**src/rtl/fifo_wr_packer.sv**
```systemverilog
// fifo_wr_packer: packs RATIO narrow beats into one FIFO word, wclk domain.
// Define PACK_STATS_EN to add saturating stat_words/stat_stall counters.
module fifo_wr_packer #(
  parameter int IN_W  = 8,
  parameter int RATIO = 4
) (
  input  logic                  wclk,
  input  logic                  wrst_n,
  input  logic                  s_valid,
  output logic                  s_ready,
  input  logic [IN_W-1:0]       s_data,
  input  logic                  s_last,
  input  logic                  flush,
  output logic [IN_W*RATIO-1:0] wdata,
  output logic                  winc,
  input  logic                  wfull
`ifdef PACK_STATS_EN
  ,
  output logic [15:0]           stat_words,
  output logic [15:0]           stat_stall
`endif
);

  localparam int OUT_W = IN_W * RATIO;
  localparam int CW    = $clog2(RATIO);

  logic [OUT_W-1:0] acc_q, acc_d;
  logic [OUT_W-1:0] wdata_q, wdata_d;
  logic [OUT_W-1:0] lane;
  logic [CW-1:0]    cnt_q, cnt_d;
  logic             out_vld_q, out_vld_d;
  logic             fpend_q, fpend_d;
  logic             accept, flush_req;
  logic             cnt_nz, at_top, load;

  assign winc      = out_vld_q & ~wfull;
  assign s_ready   = ~out_vld_q | ~wfull;
  assign wdata     = wdata_q;
  assign accept    = s_valid & s_ready;
  assign flush_req = flush | fpend_q;
  assign cnt_nz    = cnt_q != '0;
  assign at_top    = cnt_q == CW'(RATIO - 1);

  // Incoming beat shifted into its lane; higher lanes of acc are already 0.
  always_comb begin
    lane = '0;
    for (int i = 0; i < RATIO; i++) begin
      if (cnt_q == CW'(i)) begin
        lane[i*IN_W +: IN_W] = s_data;
      end
    end
  end

  always_comb begin
    acc_d     = acc_q;
    cnt_d     = cnt_q;
    wdata_d   = wdata_q;
    out_vld_d = out_vld_q & ~winc;
    fpend_d   = 1'b0;
    load      = 1'b0;
    if (accept) begin
      if (at_top | s_last | flush_req) begin
        load = 1'b1;
      end else begin
        acc_d = acc_q | lane;
        cnt_d = cnt_q + 1'b1;
      end
    end else if (flush_req & cnt_nz) begin
      if (s_ready) begin
        load = 1'b1;
      end else begin
        fpend_d = 1'b1;
      end
    end
    if (load) begin
      wdata_d   = accept ? (acc_q | lane) : acc_q;
      out_vld_d = 1'b1;
      acc_d     = '0;
      cnt_d     = '0;
    end
  end

  always_ff @(posedge wclk or negedge wrst_n) begin
    if (!wrst_n) begin
      acc_q     <= '0;
      cnt_q     <= '0;
      wdata_q   <= '0;
      out_vld_q <= 1'b0;
      fpend_q   <= 1'b0;
    end else begin
      acc_q     <= acc_d;
      cnt_q     <= cnt_d;
      wdata_q   <= wdata_d;
      out_vld_q <= out_vld_d;
      fpend_q   <= fpend_d;
    end
  end

`ifdef PACK_STATS_EN
  logic [15:0] words_q, words_d;
  logic [15:0] stall_q, stall_d;

  always_comb begin
    words_d = words_q;
    stall_d = stall_q;
    if (winc && words_q != 16'hFFFF) begin
      words_d = words_q + 16'd1;
    end
    if (out_vld_q && wfull && stall_q != 16'hFFFF) begin
      stall_d = stall_q + 16'd1;
    end
  end

  always_ff @(posedge wclk or negedge wrst_n) begin
    if (!wrst_n) begin
      words_q <= '0;
      stall_q <= '0;
    end else begin
      words_q <= words_d;
      stall_q <= stall_d;
    end
  end

  assign stat_words = words_q;
  assign stat_stall = stall_q;
`endif

endmodule

```
**config.mk**
```make
export PLATFORM = asap7
export DESIGN_NAME = fifo_wr_packer
export DESIGN_NICKNAME = d
export VERILOG_FILES = /design/src/rtl/fifo_wr_packer.sv
export SDC_FILE = /design/constraint.sdc
export NUM_CORES = 1
export LEC_CHECK = 0
export ABC_AREA = 1
export ABC_CLOCK_PERIOD_IN_PS = 430
export BUFFER_PORTS_ARGS = -buffer_cell BUFx3_ASAP7_75t_R
export CAP_MARGIN = 20
export CORE_MARGIN = 1
export CORE_UTILIZATION = 50
export CORNER = WC
export DETAILED_ROUTE_END_ITERATION = 12
export PLACE_DENSITY_LB_ADDON = 0.3
export SETUP_SLACK_MARGIN = 40.0
export SLEW_MARGIN = 20
export SYNTH_ARGS = -nofsm -noshare
export SYNTH_HDL_FRONTEND = slang
export SYNTH_SLANG_ARGS = --single-unit
```
**constraint.sdc**
```tcl
# times in ps, capacitances in fF
create_clock -name wclk -period 430 [get_ports wclk]
set_input_delay 21.5 -clock wclk [delete_from_list [all_inputs] [get_ports wclk]]
set_output_delay 21.5 -clock wclk [all_outputs]
set_load 2 [all_outputs]
```
# == Word level (Yosys, flattened, before mapping) ==
# Index checks and enable logic that the tools add are counted.
# op_classes
n_addsub,1
eq_ne,4
n_mux,19
bitwise,12
reduce_logical,4
# ops
op,n
2-to-1 mux 32 bit,4
2-to-1 mux 8 bit,4
bitwise OR 32 bit,1
2-to-1 mux 1 bit,8
2-to-1 mux 2 bit,3
AND 1 bit,4
equality test 2 bit (second input constant),2
bitwise OR 1 bit,4
nonzero test 2 bit,2
inverter 1 bit,3
adder 2 x 1 -> 2 bit (second input constant),1
equality test 2 x 1 -> 1 bit (second input constant),1
logical NOT 2 bit,1
inequality test 2 bit (second input constant),1
AND reduction 2 bit,1
# word_totals
reg_bits,68
in_bits,14
output_inout_bits,34
elab_cells,45

# == Depth between registers and ports, before layout ==
# Gate-level depths: netlist (run 1).
# depth
ltp_word,7
ltp_mapped,8
ltp_nobuf,6

# == Worst setup path after synthesis (run 1) ==
# No wires, ideal clock.
# synth_path
path_kind,register to register
from,register cnt_q[0]
to,"register wdata_q[0], in the netlist wdata[0]"
setup_ps,36.0
t_arrival_ps,375.9
required_ps,394.0
path_slack_ps,18.1
path_stages_with_launch,8
n_path_buf,2
period_less_slack_ps,411.9
path_cell_list,DFFASRHQNx1 BUFx12f NOR2x2 INVx3 NAND3x2 BUFx12f NAND3x1 NAND2x2
# synth_via
elab_chain_cells,5
word_cells_on_any_way,12
cone_classes,eq/ne (1); mux (5); bitwise (4); reduce/logical (2)
# synth_rtl
item,line_no,rtl
"start, declared",30,"logic [CW-1:0] cnt_q, cnt_d;"
"start signal, assigned",92,cnt_q <= cnt_d;
equality test 2 bit,42,assign at_top = cnt_q == CW'(RATIO - 1);
bitwise OR 1 bit (2 in a row),62,if (at_top | s_last | flush_req) begin
2-to-1 mux 1 bit,62,
2-to-1 mux 1 bit,61,if (accept) begin
"end signal, assigned",93,wdata_q <= wdata_d;
"end, declared",28,"logic [OUT_W-1:0] wdata_q, wdata_d;"
# Several ways; a longest one is shown, not always the timed one.
# A chain may end at the register's enable or synchronous reset.

# == Worst setup path in the final report (run 1) ==
# layout_path
from,register cnt_q[1]
to,"register wdata_q[12], in the netlist wdata[12]"
# Same word-level chain as after synthesis.

==> results of run 1 <==
## cell type report
class | instances | area [sq um] | share of cell area [%]
inverters | 66 | 2.96 | 3.98
flip-flops and latches | 68 | 25.8 | 34.7
tie cells | 68 | 2.97 | 4.00
clock buffers | 14 | 1.78 | 2.39
multi-input cells | 238 | 30.0 | 40.3
well taps | 80 | 2.33 | 3.14
repair buffers | 82 | 8.57 | 11.5
## cells in the final DEF, fill, tap and decap left out, types with 2 or more instances in the layout
cell         instances
DFFASRHQNx1         68
NOR2x2               2
NAND2x1             42
OA21x2               8
BUFx6f              11
BUFx2               11
BUFx4                9
NOR2x1               3
INVx1               62
INVx2                3
BUFx12f              2
TIEHIx1             68
NAND3x1             57
AOI21x1             27
NAND2x2             27
OAI21x1             66
BUFx10               7
BUFx3               52
NOR3x1               2
BUFx4f               3
## registers in the layout, indices dropped and copies added (netlist names)
name       cells
cnt_q          2
acc_q         32
out_vld_q      1
fpend_q        1
wdata         32
## cell families after synthesis
family / count (synthesis)
buffers and inverters: 95
flip-flops: 68
other: 1
AO/OA/AOI/OAI: 104
AND/OR/NAND/NOR: 134
## critical path, delay by kind of cell (launching register included)
| family | cells | cell delay, ps |
|---|---|---|
| flip-flops | 1 | 117 |
| buffers and inverters | 1 | 68 |
| AO/OA/AOI/OAI | 1 | 32 |
| AND/OR/NAND/NOR | 3 | 120 |
## stage by stage
step	util, %	setup slack (ps)	total power [mW]	std cells
floorplan	-	22.5	0.242	469
global placement	58.5	17.0	0.269	585
detailed placement	58.5	10.2	0.271	585
CTS	61.0	38.1	0.386	609
global route	62.2	39.0	0.404	616
finish	62.2	49.5	0.390	616
## how the worst max path moves through the flow
stage / slack, ps / to / startpoint / cells after the start
floorplan: 22 / wdata[0]$_DFFE_PN0P_ / cnt_q[0]$_DFFE_PN0P_ / 7
global placement: 17 / wdata[15]$_DFFE_PN0P_ / cnt_q[1]$_DFFE_PN0P_ / 6
detailed placement: 10 / wdata[15]$_DFFE_PN0P_ / cnt_q[1]$_DFFE_PN0P_ / 6
CTS: 38 / wdata[2]$_DFFE_PN0P_ / cnt_q[1]$_DFFE_PN0P_ / 6
global route: 39 / wdata[22]$_DFFE_PN0P_ / cnt_q[1]$_DFFE_PN0P_ / 7
finish: 49 / wdata[12]$_DFFE_PN0P_ / cnt_q[1]$_DFFE_PN0P_ / 5
## power by group through the flow
stage	Clock, mW	Combinational [mW]	Sequential, mW
floorplan	0	0.112	0.130
global placement	0	0.138	0.131
detailed placement	0	0.139	0.131
CTS	0.110	0.148	0.128
global route	0.115	0.161	0.128
finish	0.109	0.153	0.128
## metal layers
| layer | GRT usage [%] | up-vias | wire [um] |
|---|---|---|---|
| M1 | - | 1470 | - |
| M2 | 18.9 | 2185 | 415 |
| M3 | 15.5 | 222 | 551 |
| M4 | 2.82 | 30 | 115 |
| M5 | 2.19 | 0 | 28 |
| M6 | 0 | 0 | 0 |
| M7 | 0 | - | 0 |
## synth_stat cells (all sizes together)
library cell	count
NOR3	2
OAI22	1
NAND2	69
AOI22	1
OAI21	66
TIEHI	1
INV	66
AO21	1
BUF	29
DFFASRHQN	68
NAND3	58
AOI21	27
OA21	8
NOR2	5
## what timing repair did
item / CTS / global route
setup endpoints to repair: 64 / 58
hold buffers: 3 / 1
endpoints found under the hold margin: 34 / 10
pin swaps: 1 / 4
gates resized for setup: 14 / 17
setup buffers: 5 / 3
gates cloned: 2 / 1
==> metrics.md, run 1 <==
| Metric | Value |
|---|---|
| Outcome | `completed` |
| First-pass GRT wire length | `around 1.8 mm` |
| Tot GR Track Use | `8.03%` |
| Compound-Gate Fraction of Synth Area | `19.4%` |
| Final worst-path cycle share | `88.5%` |
| CP Max Fanout | `40` |
| Yosys reg bits | `68` |
| Post-synthesis adder-cell area fraction | `0%` |
| CTS Buf Count | `9` |
| Area contributors post-synth | `DFFASRHQNx1 42%, NAND3x1 15%, OAI21x1 12%` |
| ANT nets after route | `0` |
| Ant diodes | `0` |
| Drt wl/cell | `between 1.5 and 2 um` |
| Slew margin rel. | `48.1%` |
| Seq pwr share | `32.7%` |
| Post-placement cell area | `69.9 sq um` |
| Share of the synthesized area in the top cell type | `41.6%` |
| P_sw | `0.150 mW` |
| Die X-Extent | `13.1 um` |
| Post-synthesis cell type count | `23` |
| Via count | `3907` |
| First-pass iteration count of the detailed router | `3` |
| Slowest stage delay, CP | `117 ps` |
| Clk network pwr share | `between 20% and 30%` |
| XOR/XNOR share of the synthesized area | `0%` |
| Skew final | `6.69 ps` |
| Hold worst-path end | `fpend_q$_DFF_PN0_` |
| Reg2reg path depth | `5` |
| Power per cell area | `around 5200 mW/mm^2` |
| Final Hold Fails | `0` |
| Hold slack | `10.9 ps` |
| CTS tree | `done` |
| Clock Sink Count | `68` |
| Pins over their slew limit | `0` |
| Fmax | `2630 MHz` |
| # rows | `40` |
| RSZ-0062 raised after global routing | `true` |
| Post-DP HPWL | `roughly 770 um` |
| Largest net degree at the start of global routing | `41` |
| Power Internal | `~0.24 mW` |
| Largest family of logic cells by synthesized area | `simple AND/OR/NAND/NOR gates` |
| Initial DRC count | `73` |
| FF-to-FF Start | `cnt_q[1]$_DFFE_PN0P_` |
| R2R Path End | `wdata[12]$_DFFE_PN0P_` |
| Crit path kind | `reg -> reg` |
| Req. time, crit path | `roughly 490 ps` |
| Initial Util | `51.9%` |
| Layout area overhead | `19.9%` |
| GR Overflow Total | `0` |
| Syn Inst Count | `402` |
| Crit-path cells | `NOR2x2, NOR3x1, BUFx10, OAI21x1, NAND2x2` |
| Maximum VDD drop | `3.11 mV` |
| CTS max path bufs | `2` |
| Combinational Power Share | `39.3%` |
| Setup slack, reg-to-reg | `49 ps` |
| CP endpoint kind | `flip-flop` |
| Sequential area share after synthesis | `41.6%` |
| Post-layout minimum cycle time | `381 ps` |
| Final net count | `547` |
| Layout cell share with drive strength beyond 1 | `25.7%` |
| WP data arrival | `441 ps` |
| Synth Cell Area | `62.0 sq um` |
| Worst-Margin Slew | `166 ps` |
| Total number of yosys warnings | `1` |
| Leakage power | `796 nW` |
| IO Count | `48` |
| Post-synthesis simple-gate area fraction | `roughly 29%` |
| Vias in the first global route | `around 3800` |
| Setup tns final | `0 ps` |
| Finished Cell Area | `74.4 sq um` |
| Syn Area/Cell | `0.154 sq um` |
| # port buffers | `47` |
| MaxCap Viol Count | `0` |
| Synth area leader | `DFFASRHQNx1` |
| Setup crit start kind | `flip-flop` |
| H-tree depth | `3` |
| Hold Path Origin | `wfull` |
| Core box area | `120 sq um` |
| Worst hold-check path type | `in -> reg` |
| WL final | `1.11 mm` |
| Root Buffer | `BUFx4` |
| Slowest CP cell | `DFFASRHQNx1` |
| Clock slew at reported path FFs | `34 ps` |
| Final setup fails | `0` |
| Die ar. | `173 sq um` |
| Fill count | `599` |
| DRC Markers | `0` |
| Switch share | `about 39%` |
| Drt via density | `6.34` |
| Worst skew pair latency | `91 ps` |
| Hold path depth | `5` |
| Die Y | `13.1 um` |
| GP Congestion | `0.532` |
(Power assumes the default switching activity.)
==> inputs of run 2 (changes only) <==
Settings changed: CAP_MARGIN 20 to default, CORE_UTILIZATION 50 to 53.
==> run 2 against run 1 <==
Cell area fell by 0.39%. Sequential cell count did not move. Critical path depth rose by 2. Non-clock buffer count rose by 1. Maximum frequency fell by 1.7%. Global-route usage rose by 0.93 points. Count of clock-buffer cells in the layout did not move. Combinational power barely moved. Largest cell class unchanged. Largest power group unchanged.
==> metrics.md, run 2 (synthesized netlist as in run 1, its figures left out) <==
| Metric | Value |
|---|---|
| RSZ-0062 raised after global routing | `true (unchanged)` |
| Ant diodes | `0 (unchanged)` |
| CP endpoint kind | `flip-flop (unchanged)` |
| Vias in the first global route | `3764 (was 3751)` |
| Tot GR Track Use | `8.96% (was 8.03%)` |
| Fmax | `2580 MHz (was 2630 MHz)` |
| CTS tree | `done (unchanged)` |
| Slowest CP cell | `DFFASRHQNx1 (unchanged)` |
| CP Max Fanout | `28 (was 40)` |
| # rows | `39 (was 40)` |
| Die Y | `12.8 um (was 13.1 um)` |
| Core box area | `113 sq um (was 120 sq um)` |
| Final Hold Fails | `0 (unchanged)` |
| Final setup fails | `0 (unchanged)` |
| Final net count | `548 (was 547)` |
| Drt via density | `6.44 (was 6.34)` |
| Pins over their slew limit | `0 (unchanged)` |
| Outcome | `completed (unchanged)` |
| Setup tns final | `0 ps (unchanged)` |
| Slowest stage delay, CP | `100 ps (was 117 ps)` |
| Drt wl/cell | `1.84 um (was 1.80 um)` |
| CTS max path bufs | `2 (unchanged)` |
| Via count | `3975 (was 3907)` |
| MaxCap Viol Count | `0 (unchanged)` |
| Skew final | `6.50 ps (was 6.69 ps)` |
| ANT nets after route | `0 (unchanged)` |
| Fill count | `571 (was 599)` |
| Leakage power | `793 nW (was 796 nW)` |
| Worst hold-check path type | `in -> reg (unchanged)` |
| Final worst-path cycle share | `90.0% (was 88.5%)` |
| Setup crit start kind | `flip-flop (unchanged)` |
| First-pass GRT wire length | `1.88 mm (was 1.83 mm)` |
| Reg2reg path depth | `7 (was 5)` |
| DRC Markers | `0 (unchanged)` |
| CTS Buf Count | `9 (unchanged)` |
| Post-DP HPWL | `798 um (was 773 um)` |
| First-pass iteration count of the detailed router | `4 (was 3)` |
| WL final | `1.13 mm (was 1.11 mm)` |
| Crit-path cells | `BUFx3, BUFx2, AOI22x1, AOI21x1, BUFx10, OAI21x1, NAND2x2 (was NOR2x2, NOR3x1, BUFx10, OAI21x1, NAND2x2)` |
| Power per cell area | `5320 mW/mm^2 (was 5240 mW/mm^2)` |
| Clock slew at reported path FFs | `34 ps (about the same)` |
| Post-placement cell area | `70.1 sq um (was 69.9 sq um)` |
| Post-layout minimum cycle time | `387 ps (was 381 ps)` |
| Die ar. | `164 sq um (was 173 sq um)` |
| Initial Util | `54.8% (was 51.9%)` |
| Finished Cell Area | `74.1 sq um (was 74.4 sq um)` |
| H-tree depth | `3 (unchanged)` |
| Slew margin rel. | `48.2% (was 48.1%)` |
| Worst-Margin Slew | `166 ps (about the same)` |
| Layout cell share with drive strength beyond 1 | `26.2% (was 25.7%)` |
| # port buffers | `47 (unchanged)` |
| WP data arrival | `449 ps (was 441 ps)` |
| Layout area overhead | `19.4% (was 19.9%)` |
| Initial DRC count | `57 (was 73)` |
| Req. time, crit path | `491 ps (was 490 ps)` |
| GP Congestion | `0.545 (was 0.532)` |
| Clock Sink Count | `68 (unchanged)` |
| Maximum VDD drop | `2.68 mV (was 3.11 mV)` |
| IO Count | `48 (unchanged)` |
| Hold path depth | `4 (was 5)` |
| Crit path kind | `reg -> reg (unchanged)` |
| Root Buffer | `BUFx4 (unchanged)` |
| Largest net degree at the start of global routing | `45 (was 41)` |
| Worst skew pair latency | `92 ps (was 91 ps)` |
| GR Overflow Total | `0 (unchanged)` |
| Commonest non-fill, non-tap cells in the layout | `68 x DFFASRHQNx1, 68 x TIEHIx1, 66 x OAI21x1 (unchanged)` |
| Die X-Extent | `12.8 um (was 13.1 um)` |
## run 2: cell count changes in the layout (fill, tap and decap cells not counted)
cell / change
BUFx12f: -2
BUFx4f: +1
BUFx5: +3
BUFx10: -2
INVx2: -2
BUFx2: +3
INVx6: +1
INVx3: +2
BUFx6f: -4
BUFx8: +2
INVx5: +1
## run 2: routing by layer
metal  global-route usage (%)  up-vias  wire, um
M1                          -     1474         -
M3                       17.9      236       582
M2                       20.7     2226       398
M5                       2.98        0        34
M4                       2.36       39       119
M7                          0        -         0
M6                          0        0         0
## run 2: layout make-up
cell class / count / area, sq um / area share (%)
inverters: 66 / 3.06 / 4.13
repair buffers: 83 / 8.02 / 10.8
flip-flops and latches: 68 / 25.8 / 34.8
tie cells: 68 / 2.97 / 4.02
multi-input cells: 238 / 30.0 / 40.5
clock buffers: 14 / 1.85 / 2.50
well taps: 78 / 2.27 / 3.07
clock inverters: 2 / 0.146 / 0.197
## run 2: repair_timing
item | CTS | global route
cloned | 1 | 1
hold buffers | 3 | 0
endpoints found under the hold margin | 24 | 0
gates resized for setup | 16 | 12
setup buffers | 8 | 3
pin swaps | 1 | 2
setup endpoints to repair | 55 | 62
## run 2: critical path: cells and delay by family (launching register included)
family | cells | cell delay [ps]
and+or+nand+nor | 1 | 23
AOI/OAI and AO/OA | 3 | 88
DFF | 1 | 100
buffers and inverters | 3 | 135
## run 2: worst paths after layout
kind	slack, ps	end	startpoint
max	43	wdata[9]$_DFFE_PN0P_	cnt_q[0]$_DFFE_PN0P_
min	5	out_vld_q$_DFF_PN0_	wfull
max reg2reg	43	wdata[9]$_DFFE_PN0P_	cnt_q[0]$_DFFE_PN0P_
min reg2reg	87	acc_q[16]$_DFFE_PN0P_	acc_q[16]$_DFFE_PN0P_
max in group asynchronous	360	acc_q[15]$_DFFE_PN0P_	wrst_n
min in group asynchronous	12	wdata[30]$_DFFE_PN0P_	wrst_n
## run 2: where the power goes
group | total, mW | switching, mW | internal [mW]
clock network | 0.116 | 0.0520 | 0.0643
logic | 0.150 | 0.0929 | 0.0569
registers | 0.127 | 0.00821 | 0.119
total | 0.394 | 0.153 | 0.240
## run 2: stage by stage
stage / util, % / hold slack (ps) / setup slack (ps) / std cells / power, mW
final: 65.5 / 5.00 / 42.8 / 617 / 0.394
after global routing: 65.5 / 1.05 / 36.9 / 617 / 0.409
after CTS: 64.9 / 1.48 / 40.2 / 613 / 0.392
after detailed placement: 62.0 / 44.4 / 7.22 / 585 / 0.272
after global placement: 62.0 / 44.1 / 16.1 / 585 / 0.270
after floorplan: - / -6.75 / 22.5 / 469 / 0.242
==> inputs of run 3 (changes only) <==
Settings changed: ABC_CLOCK_PERIOD_IN_PS 430 to 336, RECOVER_POWER from default to 100.
Clock period 430 ps to 336 ps, I/O delays scaled along.
==> run 3 against run 2 <==
The flow now finishes with violations (negative setup slack). Worst hold slack gained 3.3 ps. Register-to-register slack lost 79 ps. Total power grew 23%. Global-route usage shrank 0.18 points. Maximum frequency grew 4.0%. Sequential power grew 28%. Critical endpoint is now wdata[6]$_DFFE_PN0P_. Largest cell class unchanged.
==> metrics.md, run 3 (synthesized netlist as in run 1, its figures left out) <==
| Metric | Value |
|---|---|
| Core box area | `113 sq um (unchanged)` |
| Clock Sink Count | `68 (unchanged)` |
| Initial Util | `54.8% (unchanged)` |
| Layout cell share with drive strength beyond 1 | `29.7% (was 26.2%)` |
| Crit path kind | `reg -> reg (unchanged)` |
| Worst skew pair latency | `90 ps (was 92 ps)` |
| DRC Markers | `0 (unchanged)` |
| Crit path buffers/inverters | `3 (unchanged)` |
| WL final | `1.17 mm (was 1.13 mm)` |
| MaxCap Viol Count | `0 (unchanged)` |
| Via count | `4048 (was 3975)` |
| Req. time, crit path | `398 ps (was 491 ps)` |
| Vias in the first global route | `3900 (was 3764)` |
| Slowest stage delay, CP | `115 ps (was 100 ps)` |
| First-pass iteration count of the detailed router | `3 (was 4)` |
| Crit-path cells | `BUFx3, NOR2x2, INVx3, NAND3x2, BUFx12f, NAND3x1, NAND2x2 (was BUFx3, BUFx2, AOI22x1, AOI21x1, BUFx10, OAI21x1, NAND2x2)` |
| Clock slew at reported path FFs | `31 ps (was 34 ps)` |
| CP endpoint kind | `flip-flop (unchanged)` |
| First-pass GRT wire length | `1.86 mm (was 1.88 mm)` |
| Final net count | `576 (was 548)` |
| Fmax | `2690 MHz (was 2580 MHz)` |
| RSZ-0062 raised after global routing | `true (unchanged)` |
| Ant diodes | `0 (unchanged)` |
| Layout area overhead | `25.0% (was 19.4%)` |
| Final setup fails | `66 (was 0)` |
| WP data arrival | `434 ps (was 449 ps)` |
| Worst setup margin | `-36.1 ps (was 42.8 ps)` |
| Maximum VDD drop | `3.31 mV (was 2.68 mV)` |
| Worst hold-check path type | `in -> reg (unchanged)` |
| Outcome | `finished, violations left (was completed)` |
| CP Max Fanout | `17 (was 28)` |
| Slew margin rel. | `33.0% (was 48.2%)` |
| ANT nets after route | `0 (unchanged)` |
| Post-DP HPWL | `804 um (was 798 um)` |
| Final Hold Fails | `0 (unchanged)` |
| Drt via density | `6.32 (was 6.44)` |
| M4 WL | `113 um (was 119 um)` |
| Finished Cell Area | `77.5 sq um (was 74.1 sq um)` |
| Root Buffer | `BUFx4 (unchanged)` |
| GR Overflow Total | `0 (unchanged)` |
| Crit path max-delay family | `flip-flops (was buffers and inverters)` |
| Power, Total | `0.485 mW (was 0.394 mW)` |
| Tot GR Track Use | `8.78% (was 8.96%)` |
| CTS Buf Count | `9 (unchanged)` |
| Worst-Margin Slew | `215 ps (was 166 ps)` |
| Leakage power | `873 nW (was 793 nW)` |
| Instance count on the critical path | `7 (unchanged)` |
| Setup crit start kind | `flip-flop (unchanged)` |
| Reg2reg path depth | `7 (unchanged)` |
| # rows | `39 (unchanged)` |
| Largest net degree at the start of global routing | `32 (was 45)` |
| CTS tree | `done (unchanged)` |
| Post-layout minimum cycle time | `372 ps (was 387 ps)` |
| Commonest non-fill, non-tap cells in the layout | `68 x DFFASRHQNx1, 68 x TIEHIx1, 66 x OAI21x1 (unchanged)` |
| Final worst-path cycle share | `111% (was 90.0%)` |
| Die Y | `12.8 um (unchanged)` |
| CTS max path bufs | `2 (unchanged)` |
| Initial DRC count | `91 (was 57)` |
| GP Congestion | `0.551 (was 0.545)` |
| Power per cell area | `6260 mW/mm^2 (was 5320 mW/mm^2)` |
| IO Count | `48 (unchanged)` |
| Post-placement cell area | `72.3 sq um (was 70.1 sq um)` |
| WL M3 | `610 um (was 582 um)` |
| # port buffers | `47 (unchanged)` |
| H-tree depth | `3 (unchanged)` |
| Hold path depth | `4 (unchanged)` |
| Pins over their slew limit | `0 (unchanged)` |
| Hold slack | `8.26 ps (was 5.00 ps)` |
| Setup tns final | `-1894 ps (was 0 ps)` |
| Routed length on M2 | `418 um (was 398 um)` |
| Failing checks | `negative setup slack` |
| Die ar. | `164 sq um (unchanged)` |
| Drt wl/cell | `1.83 um (was 1.84 um)` |
| Slowest CP cell | `DFFASRHQNx1 (unchanged)` |
| Die X-Extent | `12.8 um (unchanged)` |
| Skew final | `4.96 ps (was 6.50 ps)` |
-- run 3: cell type report --
type | instances | area, sq um
timing repair buffer | 111 | 12.2
tie | 68 | 2.97
tap | 78 | 2.27
inverter | 66 | 2.97
clock buffer | 12 | 1.24
multi-input combinational | 238 | 30.1
fill | 563 | 35.6
sequential | 68 | 25.8
-- run 3: worst min-delay path: stages --
cell and delay, ps:
BUFx3 20, NOR3x1 23, NAND3x2 42, OAI22x1 21
-- run 3: worst paths after layout --
kind	startpoint	endpoint	slack, ps
setup / recovery	cnt_q[0]$_DFFE_PN0P_	wdata[6]$_DFFE_PN0P_	-36
hold / removal	flush	cnt_q[1]$_DFFE_PN0P_	8
setup reg to reg	cnt_q[0]$_DFFE_PN0P_	wdata[6]$_DFFE_PN0P_	-36
hold reg to reg	acc_q[12]$_DFFE_PN0P_	acc_q[12]$_DFFE_PN0P_	88
max in group asynchronous	wrst_n	wdata[15]$_DFFE_PN0P_	209
min in group asynchronous	wrst_n	acc_q[19]$_DFFE_PN0P_	36
-- run 3: per-layer routing --
layer  share of wire (%)  global-route usage, %  up-vias
M1                     -                      -     1526
M2                    36                   18.8     2286
M3                    52                   18.7      206
M4                   9.7                   3.06       30
M5                   2.4                   2.21        0
M6                     0                      0        0
M7                     0                      0        -
-- run 3: power by group --
part	internal (mW)	switching, mW	leakage [nW]
clock	0.0500	0.0595	20.0
sequential	0.153	0.0106	130
combinational	0.0878	0.124	724
-- run 3: what timing repair did --
action | CTS | global route
cloned | 2 | 2
hold endpoints to repair | 26 | 0
gates resized for setup | 42 | 16
pin swaps | 7 | 0
hold buffers | 4 | 0
setup buffers | 6 | 10
setup endpoints to repair | 69 | 69
-- run 3: through the flow --
stage	setup slack (ps)	utilization, %	cells
after global routing	-46.2	68.5	641
after floorplan	-71.5	-	469
after global placement	-35.8	63.9	605
after CTS	-30.1	67.5	629
after detailed placement	-46.5	63.9	605
final	-36.1	68.5	641
